[src/rtl/l1_tag_update_ctrl_pkg.sv]
// Shared sizing constants and FSM encoding for the L1 tag/valid array update controller.
// Every block that touches the tag array imports these so they agree on geometry.
package l1_tag_update_ctrl_pkg;

  localparam int L1_NUM_SETS        = 64;
  localparam int L1_SET_INDEX_WIDTH = 6;
  localparam int L1_TAG_WIDTH       = 20;
  localparam int L1_WAY_W           = 2;

  typedef enum logic [1:0] {
    STATE_IDLE  = 2'd0,
    STATE_FLUSH = 2'd1,
    STATE_DONE  = 2'd2
  } l1_state_e;

endpackage

[src/rtl/l1_tag_update_ctrl_fill_fifo.sv]
// Two-entry FIFO holding pending L2 fills as packed {way, tag, set} words.
// Push is dropped when full and pop is dropped when empty, so callers may gate loosely.
module l1_fill_fifo
  import l1_tag_update_ctrl_pkg::*;
#(
  parameter int W = L1_WAY_W + L1_TAG_WIDTH + L1_SET_INDEX_WIDTH
) (
  input  logic         clk,
  input  logic         reset,
  input  logic         push,
  input  logic [W-1:0] push_data,
  input  logic         pop,
  output logic [W-1:0] head,
  output logic         full,
  output logic         empty
);

  logic [W-1:0] mem [2];
  logic         wr_ptr;
  logic         rd_ptr;
  logic [1:0]   count;
  logic         push_ok;
  logic         pop_ok;

  assign full    = (count == 2'd2);
  assign empty   = (count == 2'd0);
  assign push_ok = push && !full;
  assign pop_ok  = pop && !empty;
  assign head    = mem[rd_ptr];

  always_ff @(posedge clk or posedge reset) begin
    if (reset) begin
      wr_ptr <= 1'b0;
      rd_ptr <= 1'b0;
      count  <= 2'd0;
    end else begin
      if (push_ok) wr_ptr <= ~wr_ptr;
      if (pop_ok)  rd_ptr <= ~rd_ptr;
      case ({push_ok, pop_ok})
        2'b10:   count <= count + 2'd1;
        2'b01:   count <= count - 2'd1;
        default: count <= count;
      endcase
    end
  end

  // Storage needs no reset: count gates every read.
  always_ff @(posedge clk) begin
    if (push_ok) mem[wr_ptr] <= push_data;
  end

endmodule

[src/rtl/l1_tag_update_ctrl.sv]
// Sequences fills, single-way invalidates and whole-cache flushes into one L1 tag array
// through a registered update/invalidate port; lookups are stalled while a flush walks the sets.
module l1_tag_update_ctrl
  import l1_tag_update_ctrl_pkg::*;
#(
  parameter int NUM_SETS = L1_NUM_SETS,
  parameter int SET_W    = L1_SET_INDEX_WIDTH,
  parameter int TAG_W    = L1_TAG_WIDTH
) (
  input  logic             clk,
  input  logic             reset,
  input  logic             fill_valid_i,
  input  logic [1:0]       fill_way_i,
  input  logic [TAG_W-1:0] fill_tag_i,
  input  logic [SET_W-1:0] fill_set_i,
  output logic             fill_ready_o,
  input  logic             inval_valid_i,
  input  logic [1:0]       inval_way_i,
  input  logic [SET_W-1:0] inval_set_i,
  output logic             inval_ready_o,
  input  logic             flush_req_i,
  output logic             flush_busy_o,
  output logic             flush_done_o,
  output logic             lookup_stall_o,
  output logic             update_o,
  output logic             invalidate_one_way_o,
  output logic             invalidate_all_ways_o,
  output logic [1:0]       update_way_o,
  output logic [TAG_W-1:0] update_tag_o,
  output logic [SET_W-1:0] update_set_o,
  output l1_state_e        dbg_state_o
);

  localparam int               ENTRY_W  = L1_WAY_W + TAG_W + SET_W;
  localparam logic [SET_W-1:0] LAST_SET = SET_W'(NUM_SETS - 1);

  l1_state_e        state_q, state_d;
  logic [SET_W-1:0] cnt_q, cnt_d;

  logic             upd_d, inv_one_d, inv_all_d, done_d;
  logic [1:0]       way_d;
  logic [TAG_W-1:0] tag_d;
  logic [SET_W-1:0] set_d;

  logic               fifo_full, fifo_empty, fifo_pop;
  logic [ENTRY_W-1:0] fifo_head;
  logic [1:0]         head_way;
  logic [TAG_W-1:0]   head_tag;
  logic [SET_W-1:0]   head_set;

  // Handshakes: a fill transfers on a cycle where fill_valid_i && fill_ready_o, an invalidate
  // on a cycle where inval_valid_i && inval_ready_o; valid may not depend on ready.
  l1_fill_fifo #(.W(ENTRY_W)) u_fill_fifo (
    .clk       (clk),
    .reset     (reset),
    .push      (fill_valid_i),
    .push_data ({fill_way_i, fill_tag_i, fill_set_i}),
    .pop       (fifo_pop),
    .head      (fifo_head),
    .full      (fifo_full),
    .empty     (fifo_empty)
  );

  assign {head_way, head_tag, head_set} = fifo_head;
  assign fill_ready_o   = !fifo_full;
  assign flush_busy_o   = (state_q != STATE_IDLE);
  assign lookup_stall_o = flush_busy_o;
  assign dbg_state_o    = state_q;

  always_comb begin
    state_d       = state_q;
    cnt_d         = cnt_q;
    fifo_pop      = 1'b0;
    inval_ready_o = 1'b0;
    upd_d         = 1'b0;
    inv_one_d     = 1'b0;
    inv_all_d     = 1'b0;
    done_d        = 1'b0;
    way_d         = '0;
    tag_d         = '0;
    set_d         = '0;
    case (state_q)
      STATE_IDLE: begin
        inval_ready_o = !flush_req_i;
        if (flush_req_i) begin
          state_d = STATE_FLUSH;
          cnt_d   = '0;
        end else if (inval_valid_i) begin
          // Invalidate wins over a queued fill so a same-line fill lands afterwards.
          inv_one_d = 1'b1;
          way_d     = inval_way_i;
          set_d     = inval_set_i;
        end else if (!fifo_empty) begin
          fifo_pop = 1'b1;
          upd_d    = 1'b1;
          way_d    = head_way;
          tag_d    = head_tag;
          set_d    = head_set;
        end
      end
      STATE_FLUSH: begin
        inv_all_d = 1'b1;
        set_d     = cnt_q;
        cnt_d     = cnt_q + SET_W'(1);
        if (cnt_q == LAST_SET) state_d = STATE_DONE;
      end
      STATE_DONE: begin
        done_d  = 1'b1;
        state_d = STATE_IDLE;
      end
      default: state_d = STATE_IDLE;
    endcase
  end

  always_ff @(posedge clk or posedge reset) begin
    if (reset) begin
      state_q               <= STATE_IDLE;
      cnt_q                 <= '0;
      update_o              <= 1'b0;
      invalidate_one_way_o  <= 1'b0;
      invalidate_all_ways_o <= 1'b0;
      flush_done_o          <= 1'b0;
      update_way_o          <= '0;
      update_tag_o          <= '0;
      update_set_o          <= '0;
    end else begin
      state_q               <= state_d;
      cnt_q                 <= cnt_d;
      update_o              <= upd_d;
      invalidate_one_way_o  <= inv_one_d;
      invalidate_all_ways_o <= inv_all_d;
      flush_done_o          <= done_d;
      update_way_o          <= way_d;
      update_tag_o          <= tag_d;
      update_set_o          <= set_d;
    end
  end

endmodule

[config.mk]
export PLATFORM = ihp-sg13g2
export DESIGN_NAME = l1_tag_update_ctrl
export DESIGN_NICKNAME = d
export VERILOG_FILES = /design/src/rtl/l1_tag_update_ctrl_pkg.sv /design/src/rtl/l1_tag_update_ctrl_fill_fifo.sv /design/src/rtl/l1_tag_update_ctrl.sv
export SDC_FILE = /design/constraint.sdc
export NUM_CORES = 1
export LEC_CHECK = 0
export BUFFER_PORTS_ARGS = -buffer_cell sg13g2_buf_4
export CAP_MARGIN = 20
export CORE_ASPECT_RATIO = 0.7
export CORE_UTILIZATION = 60
export CTS_CLUSTER_DIAMETER = 80
export CTS_CLUSTER_SIZE = 4
export DETAILED_ROUTE_END_ITERATION = 16
export PLACE_DENSITY = 0.88
export SETUP_SLACK_MARGIN = 0.5
export SYNTH_ARGS = -nofsm -noshare
export SYNTH_HDL_FRONTEND = slang
export SYNTH_SLANG_ARGS = --single-unit
[constraint.sdc]
create_clock -name clk -period 3.8 [get_ports clk]
set_clock_uncertainty 0.2 [all_clocks]
set_input_delay 0.57 -clock clk [delete_from_list [all_inputs] [get_ports clk]]
set_output_delay 0.57 -clock clk [all_outputs]
set_load 0.005 [all_outputs]
======== Yosys cells after proc, flatten, opt, wreduce, memory -nomap -nowiden ========
Memories as Yosys holds them, arrays and structs flattened.
Index checks and enable logic that the tools add are counted.
Widths: inputs -> output; s select.
operators by class
  add/sub/neg operators ................... 3
  eq/ne operators ......................... 8
  mux-type cells .......................... 30
  bitwise operators ....................... 2
  reductions and logical operators ........ 12
operators by type and width
  kind                 count
  $mux 20              4
  $mux 6               4
  $pmux 6 s2           2
  $mux 1               12
  $mux 2               6
  $pmux 2 s2           2
  $add 6x1->6 const B  1
  $eq 2x2->1 const B   3
  $eq 6x6->1 const B   1
  $reduce_bool 2->1    3
  $eq 2x1->1 const B   2
  $logic_not 2->1      2
  $ne 2x2->1 const B   2
  $reduce_and 2->1     2
  $logic_not 1->1      3
  $add 2x1->2 const B  1
  $logic_and 1x1->1    2
  $not 1->1            2
  $sub 2x1->2 const B  1
word-level totals
  flip-flop bits (word level) ............. 44
  bits in writable memories ............... 56
  input port bits ......................... 41
  output and inout bits ................... 38
  word-level logic and storage cells ...... 68
  memories kept ........................... 1
memory list
  memory           depth  width  read ports  clocked after memory_dff  wr ports  line                                RTL
  u_fill_fifo.mem  2      28     1           0                         1         l1_tag_update_ctrl_fill_fifo.sv:18  logic [W-1:0] mem [2];

======== Longest topological paths before layout ========
Gate-level depths: netlist (run 1).
  depth after elaboration ................. 8
  mapped depth ............................ 6

======== By module ========
Synthesis (run 1) repeated with hierarchy kept, for this count alone.
unflattened totals
  cell total of the unflattened synthesis .. 319
  area total of the unflattened synthesis .. 7892.6 um^2
modules (own cells, without submodules)
  module              times used  cells each  area each (um^2)  sequential area each (um^2)
  l1_fill_fifo        1           176         4955.1            2939.3
  l1_tag_update_ctrl  1           143         2937.5            1959.6

======== Worst setup path before layout (run 1) ========
No wires, ideal clock.
  path kind ............................... input-to-reg
  start ................................... input port inval_valid_i
  end ..................................... register update_tag_o[0]
  setup time .............................. 120 ps
  arrival time ............................ 1330 ps
  setup slack ............................. 2150 ps
  stages on the path ...................... 5
  path buffers ............................ 2
  cells stage by stage .................... buf_4 -> nor4_2 -> nand2_2 -> buf_8 -> nor2_2
on the way
  cells in the longest elaborated chain, start to end .. 3
ends and longest elaborated chain
  element               line                       RTL
  from (decl)           l1_tag_update_ctrl.sv:17   input logic inval_valid_i,
  $mux 20               l1_tag_update_ctrl.sv:88   end else if (inval_valid_i) begin
  $mux 20               l1_tag_update_ctrl.sv:85   if (flush_req_i) begin
  $mux 20               l1_tag_update_ctrl.sv:82   case (state_q)
  net tag_d[0]          l1_tag_update_ctrl.sv:42   logic [TAG_W-1:0] tag_d;
  to (signal assigned)  l1_tag_update_ctrl.sv:134  update_tag_o <= tag_d;
  to (decl)             l1_tag_update_ctrl.sv:29   output logic [TAG_W-1:0] update_tag_o,
The timed path passes the listed nets, and every way through them passes these cells.
A chain may end at the register's enable or synchronous reset.

======== Worst setup path after layout (run 1) ========
  start ................................... register state_q[0] (netlist: dbg_state_o[0])
  end ..................................... output port inval_ready_o
on the way
  cells in the longest elaborated chain, start to end .. 2
ends and longest elaborated chain
  element                 line                       RTL
  from (decl)             l1_tag_update_ctrl.sv:37   l1_state_e state_q, state_d;
  from (signal assigned)  l1_tag_update_ctrl.sv:127  state_q <= state_d;
  $logic_not 2->1         l1_tag_update_ctrl.sv:82
  $mux 1                  l1_tag_update_ctrl.sv:82
  to (decl)               l1_tag_update_ctrl.sv:20   output logic inval_ready_o,
Every way passes these cells.

==> metrics.cfg, run 1 <==
[status]
status = finished with violations
failed_checks = max-fanout violations

[finish]
final_layout_size_suffix_gt1_frac = 0.229
area.growth.synth_to_final_pct = 25.9
fin_util = 0.793
final_cell_mix = dfrbpq_1 (100), buf_4 (79), mux2_1 (64)
nFillCells = 439
final_common_cell = dfrbpq_1
final_area_um2 = 9710
fin_cells = 511
nets = 542
n_antenna_cell = 0

[sta]
grt_setup_unrepaired = false
max_slew_margin = 0.819
period_share = 0.474
final-hold-violation-count = 0
hold_ws_ns = 0.117
slew_violations = 0
fmax_mhz = 556
setup_ws_ns = 2.00
fanout_violations = 1
setup_viol = 0
worst_slew_pin_slew_ns = 0.454
period_needed_ns = 1.80
setup_tns_ns = 0

[synth]
synth_area_per_cell_um2 = 23.0
synth.area.top_cells = dfrbpq_1 (64%), mux2_1 (15%), nor2b_1 (3.1%), nand3_1 (2.9%), a21oi_1 (2.8%)
synth-seq-cells = 100
syn-instance-count = 336
yosysTopAreaCellShare = 0.635
yosys_warnings = 1
ys_seq_area_frac = 0.635
netlist_area_um2 = 7710
yosys.cell_types.count = 28
yosys.area.top_type = dfrbpq_1

[setup_path]
crit_type = reg2out
r2r-start = u_fill_fifo.count[1]$_DFFE_PP0P_
cp.arrival_ns = 1.03
crit_required_ns = 3.03
path_cells = buf_1 > nor3_2 > buf_4
critPathCaptureType = output port
r2r_cells = 6
critPathMaxStageDelay_ns = 0.24
cp_slowest_cell = dfrbpq_1
start_kind = flip-flop
critical_path.max_fanout = 7
cp-startpoint = dbg_state_o[0]$_DFFE_PP0P_

[clock_network]
cts_buffers = 17
htreeDepth = 4
ctsResizeCount = 0
clk_path_buf_depth = 2
clkLatencyLatePin_ns = 0.34
hold_buffers = 0
cts.clk_slew.worst_paths_ns = 0.04
postCtsSetupRepairBufs = 0
numClockSinks = 100
cts_root_buf = buf_4
cts_tree = done

[placed_design]
dpl.cell_count = 482
placed_area_um2 = 9250
port_buffers = 78
gp_congestion = 0.470
dp_worst_setup_slack_ns = 1.70
hpwl_um = 10300

[floorplanning]
dieArea_um2 = 22100
n_tap_cell = 0
die_y_um = 130
start_util = 0.630
row_count = 24
die_width_um = 171
io_pins = 79
core-area_um2 = 12200

[grt]
grt_pass1_vias = 2985
grt_pass1_wl_um = 20300
grt_max_degree = 17
overflow = 0
antenna_found_initial = 0
grt_usage = 0.0820

[pwr]
p_int_mw = 2.69
p_seq_frac = 0.623
ir_worst_vdd_v = 0.00393
p_leak_nw = 239
p_sw_frac = 0.200
p_per_area_nw_per_um2 = 347
power_frac_comb = 0.205
finalPower_mw = 3.37
clockPowerShare = 0.171
p_sw_uw = 673

[worst_hold_path]
hp-class = reg2reg
hp-start = u_fill_fifo.mem[1][2]$_DFFE_PP_
whs_path_depth = 1

[detailed_routing]
first_pass_iters = 4
wl_um = 12900
drtIter0Drc = 178
wl_per_cell_um = 25.3
drtAntennaViolNets = 0
vias_per_cell = 5.45
num_vias = 2787
drc = 0

[job]
drv_cap = 0

worst paths after layout:
path,endpoint,slack (ns)
min in group asynchronous,dbg_state_o[0]$_DFFE_PP0P_,0.30
max in group asynchronous,update_tag_o[9]$_DFF_PP0_,2.62
max reg2reg,u_fill_fifo.mem[1][10]$_DFFE_PP_,2.10
max,inval_ready_o,2.00
min,u_fill_fifo.mem[1][2]$_DFFE_PP_,0.12
min reg2reg,u_fill_fifo.mem[1][2]$_DFFE_PP_,0.12
cells by family after synthesis:
group	synth area share
buffers and inverters	0.0355
multiplexers	0.151
AO/OA/AOI/OAI	0.0487
other	0.000941
AND/OR/NAND/NOR	0.125
XOR/XNOR	0.00376
flip-flops	0.635
state kept, by name (all words and copies together), names as in the netlist:
signal	count
cnt_q	6
dbg_state_o	2
invalidate_one_way_o	1
update_set_o	6
u_fill_fifo.count	2
invalidate_all_ways_o	1
flush_done_o	1
u_fill_fifo.rd_ptr	1
u_fill_fifo.mem	56
update_tag_o	20
update_o	1
u_fill_fifo.wr_ptr	1
update_way_o	2
cell usage after synthesis (all sizes together):
cell type	count
mux2	64
nor3	3
and2	2
or3	1
nand4	1
inv	9
xnor2	2
or2	4
buf	19
nand3	25
nand2b	3
tiehi	1
nand2	9
nor2b	26
dfrbpq	100
nor4	1
o21ai	16
nor2	22
a21oi	24
and4	3
a21o	1
final cells by class:
class	count	area [µm²]	share of cell area
Clock buffer	17	392	0.0404
Clock inverter	12	65.3	0.00673
Inverter	9	49.0	0.00505
Multi-Input combinational cell	207	2530	0.261
Sequential cell	100	4900	0.505
Tie cell	56	406	0.0419
Timing Repair Buffer	110	1360	0.141
layer usage:
layer / vias to the layer above / global-route usage / routed length [µm]
Metal2: 1205 / 0.196 / 6920
Metal4: 0 / 0.00240 / 310
Metal5: - / 0 / 0
Metal1: 1521 / - / -
Metal3: 61 / 0.136 / 5690
power by group through the flow:
stage / Sequential (mW) / Clock [mW] / Combinational (mW)
6_report: 2.10 / 0.577 / 0.691
2_1_floorplan: 2.06 / 0 / 0.528
3_5_place_dp: 2.11 / 0 / 0.689
5_1_grt: 2.13 / 0.635 / 0.761
3_3_place_gp: 2.10 / 0 / 0.664
4_1_cts: 2.10 / 0.590 / 0.697
worst max-delay path, delay by kind of cell (launching register included):
family	cells	cell delay [ns]
buf+inv	2	0.30
flops	1	0.24
simple gates	1	0.16
No activity file was read; power rests on OpenSTA's default activity.
==> run 2: changes to the inputs <==
Settings changed: CORE_UTILIZATION 60 to 50, PLACE_DENSITY 0.88 to 0.78.
Clock period 3.8 ns to 1.5 ns, I/O delays scaled along.
==> run 2 against run 1 <==
Compared with the run above:
- the run still ends with max-fanout violations unresolved
- wire length increased by 30%
- die area is 15% higher
- register-to-register slack got worse by 1.8 ns
- first-iteration DRC count shrank 9.6%
- clock power increased to 4.2 times the previous value
- count of clock-buffer cells in the layout is 3 higher
- sequential share of layout area shrank 10 points
- hold slack got worse by 0.071 ns
- combinational power grew to 3.7 times the previous value
- setup slack lost 1.7 ns
- sequential cell count did not move
==> metrics.cfg, run 2 (synthesis results as in run 1) <==
[placed_design]
port_buffers = 78  ; unchanged
placed_area_um2 = 9360  ; was 9250 µm²
hpwl_um = 10300  ; about the same
gp_congestion = 0.475  ; was 0.470
dp_worst_setup_slack_ns = 0.203  ; was 1.70 ns

[finish]
largest_registers = u_fill_fifo.mem x56, update_tag_o x20  ; unchanged
final_layout_size_suffix_gt1_frac = 0.351  ; was 0.229
largest_reg_flops = 56  ; unchanged
final_common_cell = dfrbpq_1  ; unchanged
final_area_um2 = 12400  ; was 9710 µm²
nets = 629  ; was 542
n_antenna_cell = 0  ; unchanged
final_cell_mix = dfrbpq_1 (69), mux2_1 (64), tiehi (56)  ; was dfrbpq_1 (100), buf_4 (79), mux2_1 (64)
area.growth.synth_to_final_pct = 60.2  ; was 25.9%
regMostFlops = u_fill_fifo.mem  ; unchanged
nFillCells = 454  ; was 439

[sta]
period_share = 0.815
max_slew_margin = 0.903  ; was 0.819
setup_tns_ns = 0  ; unchanged
setup_ws_ns = 0.277  ; was 2.00 ns
setup_viol = 0  ; unchanged
fmax_mhz = 818
slew_violations = 0  ; unchanged
grt_setup_unrepaired = true  ; was false
worst_slew_pin_slew_ns = 0.242  ; was 0.454 ns
period_needed_ns = 1.22
final-hold-violation-count = 0  ; unchanged
hold_ws_ns = 0.0458  ; was 0.117 ns
fanout_violations = 1  ; unchanged

[floorplanning]
die_y_um = 139  ; was 130 µm
io_pins = 79  ; unchanged
core-area_um2 = 15100  ; was 12200 µm²
n_tap_cell = 0  ; unchanged
start_util = 0.511  ; was 0.630
dieArea_um2 = 25500  ; was 22100 µm²
die_width_um = 183  ; was 171 µm
row_count = 27  ; was 24

[detailed_routing]
drc = 0  ; unchanged
wl_per_cell_um = 27.8  ; was 25.3 µm
wl_um = 16700  ; was 12900 µm
first_pass_iters = 4  ; unchanged
drtIter0Drc = 161  ; was 178
drtAntennaViolNets = 0  ; unchanged
vias_per_cell = 5.51  ; was 5.45
num_vias = 3314  ; was 2787

[grt]
grt_pass1_wl_um = 23800  ; was 20300 µm
overflow = 0  ; unchanged
grt_usage = 0.0827  ; was 0.0820
grt_pass1_vias = 3450  ; was 2985
grt_max_degree = 17  ; unchanged
antenna_found_initial = 0  ; unchanged

[status]
failed_checks = max-fanout violations  ; unchanged
status = finished with violations  ; unchanged

[setup_path]
ff2ff_setup_slack_ns = 0.28  ; was 2.10 ns
crit_type = reg2reg  ; was reg2out
crit_required_ns = 1.47  ; was 3.03 ns
critPathMaxStageDelay_ns = 0.21  ; was 0.24 ns
path_cells = buf_2 > nor4_2 > nand2_2 > buf_8 > buf_8 > buf_16 > nor2_2  ; was buf_1 > nor3_2 > buf_4
critPathCaptureType = flip-flop  ; was output port
start_kind = flip-flop  ; unchanged
r2r_end = update_tag_o[8]$_DFF_PP0_  ; was u_fill_fifo.mem[1][10]$_DFFE_PP_
r2r-start = dbg_state_o[0]$_DFFE_PP0P_  ; was u_fill_fifo.count[1]$_DFFE_PP0P_
crit_top_cell = buf_8
cp.arrival_ns = 1.20  ; was 1.03 ns
cp_slowest_cell = dfrbpq_2  ; was dfrbpq_1
r2r_cells = 7  ; was 6
critical_path.max_fanout = 8  ; was 7

[clock_network]
cts.clk_slew.worst_paths_ns = 0.03  ; was 0.04 ns
clk_path_buf_depth = 2  ; unchanged
clkLatencyLatePin_ns = 0.29  ; was 0.34 ns
cts_buffers = 17  ; unchanged
htreeDepth = 4  ; unchanged
numClockSinks = 100  ; unchanged
cts_tree = done  ; unchanged
cts_root_buf = buf_8  ; was buf_4

[job]
drv_cap = 0  ; unchanged

[pwr]
p_per_area_nw_per_um2 = 837  ; was 347 nW/µm²
p_leak_nw = 329  ; was 239 nW
ir_worst_vdd_v = 0.00907  ; was 0.00393 V

[worst_hold_path]
hp-start = fill_valid_i  ; was u_fill_fifo.mem[1][2]$_DFFE_PP_
hp-class = in2reg  ; was reg2reg
hold-path-endpoint = u_fill_fifo.count[0]$_DFFE_PP0P_  ; was u_fill_fifo.mem[1][2]$_DFFE_PP_
whs_path_depth = 4  ; was 1

run 2: power by group:
part,internal [mW],total (mW),switching [mW]
registers,4.97,5.36,0.396
clock network,1.64,2.45,0.807
logic,1.61,2.53,0.915
total,8.22,10.3,2.12
run 2: how the worst max path moves through the flow:
stage / start / to / slack (ns) / depth (start not counted)
2_1_floorplan: inval_valid_i / update_tag_o[0]$_DFF_PP0_ / 0.23 / 5
3_3_place_gp: u_fill_fifo.count[1]$_DFFE_PP0P_ / u_fill_fifo.mem[1][0]$_DFFE_PP_ / 0.25 / 5
3_5_place_dp: u_fill_fifo.count[1]$_DFFE_PP0P_ / u_fill_fifo.mem[1][2]$_DFFE_PP_ / 0.20 / 5
4_1_cts: dbg_state_o[1]$_DFFE_PP0P_ / lookup_stall_o / 0.27 / 3
5_1_grt: dbg_state_o[0]$_DFFE_PP0P_ / update_tag_o[8]$_DFF_PP0_ / 0.22 / 7
6_report: dbg_state_o[0]$_DFFE_PP0P_ / update_tag_o[8]$_DFF_PP0_ / 0.28 / 7
run 2: stage by stage:
stage               power [mW]  std cells  utilization
finish                    10.3        601        0.819
global placement          7.07        488        0.620
floorplan                 6.71        391            -
global route              10.8        601        0.819
CTS                       10.1        590        0.776
detailed placement        7.15        488        0.620
run 2: area by class of cell:
cell class | count | area [µm²] | share of cell area
clock inverters | 12 | 65.3 | 0.00529
clock buffers | 20 | 771 | 0.0624
inverters | 9 | 72.6 | 0.00587
multi-input cells | 207 | 2560 | 0.207
flip-flops and latches | 100 | 4960 | 0.401
repair buffers | 197 | 3520 | 0.285
tie cells | 56 | 406 | 0.0329
run 2: repair_timing:
item | 4_1_cts | 5_1_grt
hold endpoints to repair | 69 | 0
setup endpoints to repair | 108 | 136
resized for setup | 97 | 65
setup buffers | 29 | 11
pin swaps | 7 | 14
hold buffers | 41 | 0
run 2: layer usage:
metal | GRT usage | vias up | routed length, µm
Metal5 | 0 | - | 21
Metal4 | 0 | 2 | 558
Metal3 | 0.127 | 96 | 7030
Metal2 | 0.213 | 1518 | 9130
Metal1 | - | 1698 | -
run 2: critical path: cells and delay by family (launching register included):
family,cells,cell delay (ns)
buffers and inverters,4,0.37
flip-flops,1,0.21
AND/OR/NAND/NOR,3,0.32
==> run 3: changes to the inputs <==
Settings changed: ABC_AREA set to 1.
Clock period 1.5 ns to 1 ns, I/O delays scaled along.
==> run 3 against run 2 <==
Compared with the run above:
- the flow finishes with violations (negative hold slack, max-fanout violations, negative setup slack)
- global-route usage grew 1.1 points
- clock power grew 51%
- wire length grew 14%
- area after synthesis shrank 0.16%
- total power shrank 4.5%
- hold slack lost 0.23 ns
==> metrics.cfg, run 3 <==
[synth]
syn-instance-count = 436  ; was 336
yosys.cell_types.count = 21  ; was 28
ys_seq_area_frac = 0.636  ; was 0.635
yosysTopAreaCellShare = 0.636  ; was 0.635
yosys.area.top_type = dfrbpq_1  ; unchanged
synth_most_common_cell = nand2_1  ; was dfrbpq_1
synth.area.top_cells = dfrbpq_1 (64%), nand2_1 (12%), o21ai_1 (7.4%), a21oi_1 (3.2%), inv_1 (2.9%)  ; was dfrbpq_1 (64%), mux2_1 (15%), nor2b_1 (3.1%), nand3_1 (2.9%), a21oi_1 (2.8%)
synth_area_per_cell_um2 = 17.7  ; was 23.0 µm²
synth-seq-cells = 100  ; unchanged
yosys_warnings = 1  ; unchanged
synth_common_cells = nand2_1 (122), dfrbpq_1 (100), o21ai_1 (63)  ; was dfrbpq_1 (100), mux2_1 (64), nor2b_1 (26)
synthFlopType = dfrbpq_1  ; unchanged
netlist_area_um2 = 7700  ; was 7710 µm²

[floorplanning]
io_pins = 79  ; unchanged
dieArea_um2 = 25400  ; was 25500 µm²
die_y_um = 139  ; about the same
n_tap_cell = 0  ; unchanged
core-area_um2 = 15100  ; unchanged
start_util = 0.510  ; was 0.511
row_count = 27  ; unchanged
die_width_um = 183  ; about the same

[clock_network]
clkLatencyLatePin_ns = 0.30  ; was 0.29 ns
cts_root_buf = buf_8  ; unchanged
cts_tree = done  ; unchanged
numClockSinks = 100  ; unchanged
cts_buffers = 17  ; unchanged
cts.clk_slew.worst_paths_ns = 0.03  ; about the same
htreeDepth = 4  ; unchanged
clk_path_buf_depth = 2  ; unchanged

[sta]
grt_setup_unrepaired = true  ; unchanged
slew_violations = 0  ; unchanged
worst_slew_pin_slew_ns = 0.200  ; was 0.242 ns
fanout_violations = 1  ; unchanged
setup_tns_ns = -14.70  ; was 0 ns
period_share = 1.24  ; was 0.815
fmax_mhz = 806  ; was 818 MHz
period_needed_ns = 1.24  ; was 1.22 ns
final-hold-violation-count = 71  ; was 0
max_slew_margin = 0.920  ; was 0.903
setup_viol = 105  ; was 0
setup_ws_ns = -0.241  ; was 0.277 ns
hold_ws_ns = -0.186  ; was 0.0458 ns

[placed_design]
dpl.cell_count = 614  ; was 488
gp_congestion = 0.480  ; was 0.475
hpwl_um = 10900  ; was 10300 µm
placed_area_um2 = 9830  ; was 9360 µm²
port_buffers = 78  ; unchanged

[setup_path]
crit_type = reg2reg  ; unchanged
cp.arrival_ns = 1.23  ; was 1.20 ns
critPathMaxStageDelay_ns = 0.20  ; was 0.21 ns
cp_slowest_cell = dfrbpq_2  ; unchanged
crit_top_cell = nand2_2  ; was buf_8
path_cells = nor3_2 > buf_2 > buf_1 > nand3_1 > nand2_1 > nand2_2 > nand2_2  ; was buf_2 > nor4_2 > nand2_2 > buf_8 > buf_8 > buf_16 > nor2_2
critPathCaptureType = flip-flop  ; unchanged
crit_required_ns = 0.99  ; was 1.47 ns
cp-startpoint = dbg_state_o[1]$_DFFE_PP0P_  ; was dbg_state_o[0]$_DFFE_PP0P_
start_kind = flip-flop  ; unchanged
critical_path.max_fanout = 4  ; was 8
r2r-start = dbg_state_o[1]$_DFFE_PP0P_  ; was dbg_state_o[0]$_DFFE_PP0P_

[worst_hold_path]
hp-class = in2reg  ; unchanged
hp-start = inval_way_i[0]  ; was fill_valid_i

[detailed_routing]
drc = 0  ; unchanged
vias_per_cell = 5.72  ; was 5.51
drtIter0Drc = 407  ; was 161
first_pass_iters = 5  ; was 4
num_vias = 3940  ; was 3314
wl_um = 19000  ; was 16700 µm
wl_per_cell_um = 27.6  ; was 27.8 µm
drtAntennaViolNets = 0  ; unchanged

[pwr]
ir_worst_vdd_v = 0.0297  ; was 0.00907 V
p_leak_nw = 315  ; was 329 nW
p_per_area_nw_per_um2 = 794  ; was 837 nW/µm²

[finish]
final_common_cell = nand2_1  ; was dfrbpq_1
largest_reg_flops = 56  ; unchanged
final_layout_size_suffix_gt1_frac = 0.409  ; was 0.351
fin_cells = 689  ; was 601
largest_registers = u_fill_fifo.mem x56, update_tag_o x20  ; unchanged
fin_util = 0.824  ; was 0.819
final_area_um2 = 12400  ; about the same
final_cell_mix = nand2_1 (86), dfrbpq_1 (72), buf_8 (65)  ; was dfrbpq_1 (69), mux2_1 (64), tiehi (56)
regMostFlops = u_fill_fifo.mem  ; unchanged
nets = 717  ; was 629
area.growth.synth_to_final_pct = 61.6  ; was 60.2%
n_antenna_cell = 0  ; unchanged

[grt]
grt_pass1_wl_um = 27000  ; was 23800 µm
grt_max_degree = 17  ; unchanged
grt_usage = 0.0940  ; was 0.0827
overflow = 0  ; unchanged
grt_pass1_vias = 3853  ; was 3450
antenna_found_initial = 0  ; unchanged

[status]
failed_checks = negative hold slack, max-fanout violations, negative setup slack  ; was max-fanout violations
status = finished with violations  ; unchanged

[job]
drv_cap = 0  ; unchanged

-- run 3: cell types whose count changed after synthesis, moves of 5 or more --
cell      previous run  this run
nor2_2              19         0
nor2b_1             26         6
mux2_1              64         0
nor2_1               3        14
inv_1                9        41
buf_4                1         6
nand3_1             25        11
o21ai_1             16        63
nand2b_1             3        10
nand2_1              8       122
-- run 3: power by group --
group | total, mW | switching [mW] | internal [mW]
Sequential | 5.48 | 0.0164 | 5.46
Clock | 3.70 | 1.24 | 2.46
Combinational | 0.690 | 0.316 | 0.374
-- run 3: worst paths after layout --
kind	to	slack, ns	cells past startpoint
worst max-delay path	u_fill_fifo.count[1]$_DFFE_PP0P_	-0.24	7
worst min-delay path	update_way_o[0]$_DFF_PP0_	-0.19	3
worst max register to register	u_fill_fifo.count[1]$_DFFE_PP0P_	-0.24	7
worst min register to register	u_fill_fifo.mem[0][22]$_DFFE_PP_	0.09	2
max in group asynchronous	cnt_q[4]$_DFFE_PP0P_	0.50	4
min in group asynchronous	update_tag_o[6]$_DFF_PP0_	-0.13	2
-- run 3: layer usage --
layer | part of all wire | up-vias | routed length (µm) | GRT usage
Metal3 | 0.37 | 149 | 7010 | 0.126
Metal5 | 0.00037 | - | 7 | 0
Metal4 | 0.044 | 2 | 835 | 0.00159
Metal1 | - | 1910 | - | -
Metal2 | 0.59 | 1879 | 11200 | 0.264
-- run 3: stage by stage --
stage	hold slack, ns	setup WS (ns)	power, mW
6_report	-0.186	-0.241	9.87
3_3_place_gp	0.0743	-0.0713	5.96
5_1_grt	-0.199	-0.283	10.1
4_1_cts	-0.192	-0.212	9.79
3_5_place_dp	0.0806	-0.121	5.97
2_1_floorplan	0.0424	0.000110	5.73
-- run 3: what timing repair did --
action	CTS	global route
endpoints found under the setup margin	148	138
setup buffers	35	8
hold endpoints to repair	73	77
pin swaps	25	23
resized for setup	143	54
-- run 3: cells by family after synthesis --
kind of cell    count (synthesis)  synth area share
xor+xnor                        3           0.00566
flops                         100             0.636
buf+inv                        66            0.0719
simple gates                  176             0.179
other cells                     1          0.000943
compound gates                 90             0.106
-- run 3: layout make-up --
cell class	count	area, µm²
clock buffer	20	771
clock inverter	12	65.3
sequential	100	4950
inverter	44	303
tie	56	406
timing repair buffer	188	3380
multi-input combinational	269	2560
fill	466	2650
-- run 3: critical path, delay by kind of cell (launching register included) --
family                 cells  cell delay, ns
buffers and inverters      2            0.19
AND/OR/NAND/NOR            5            0.54
flip-flops                 1            0.20
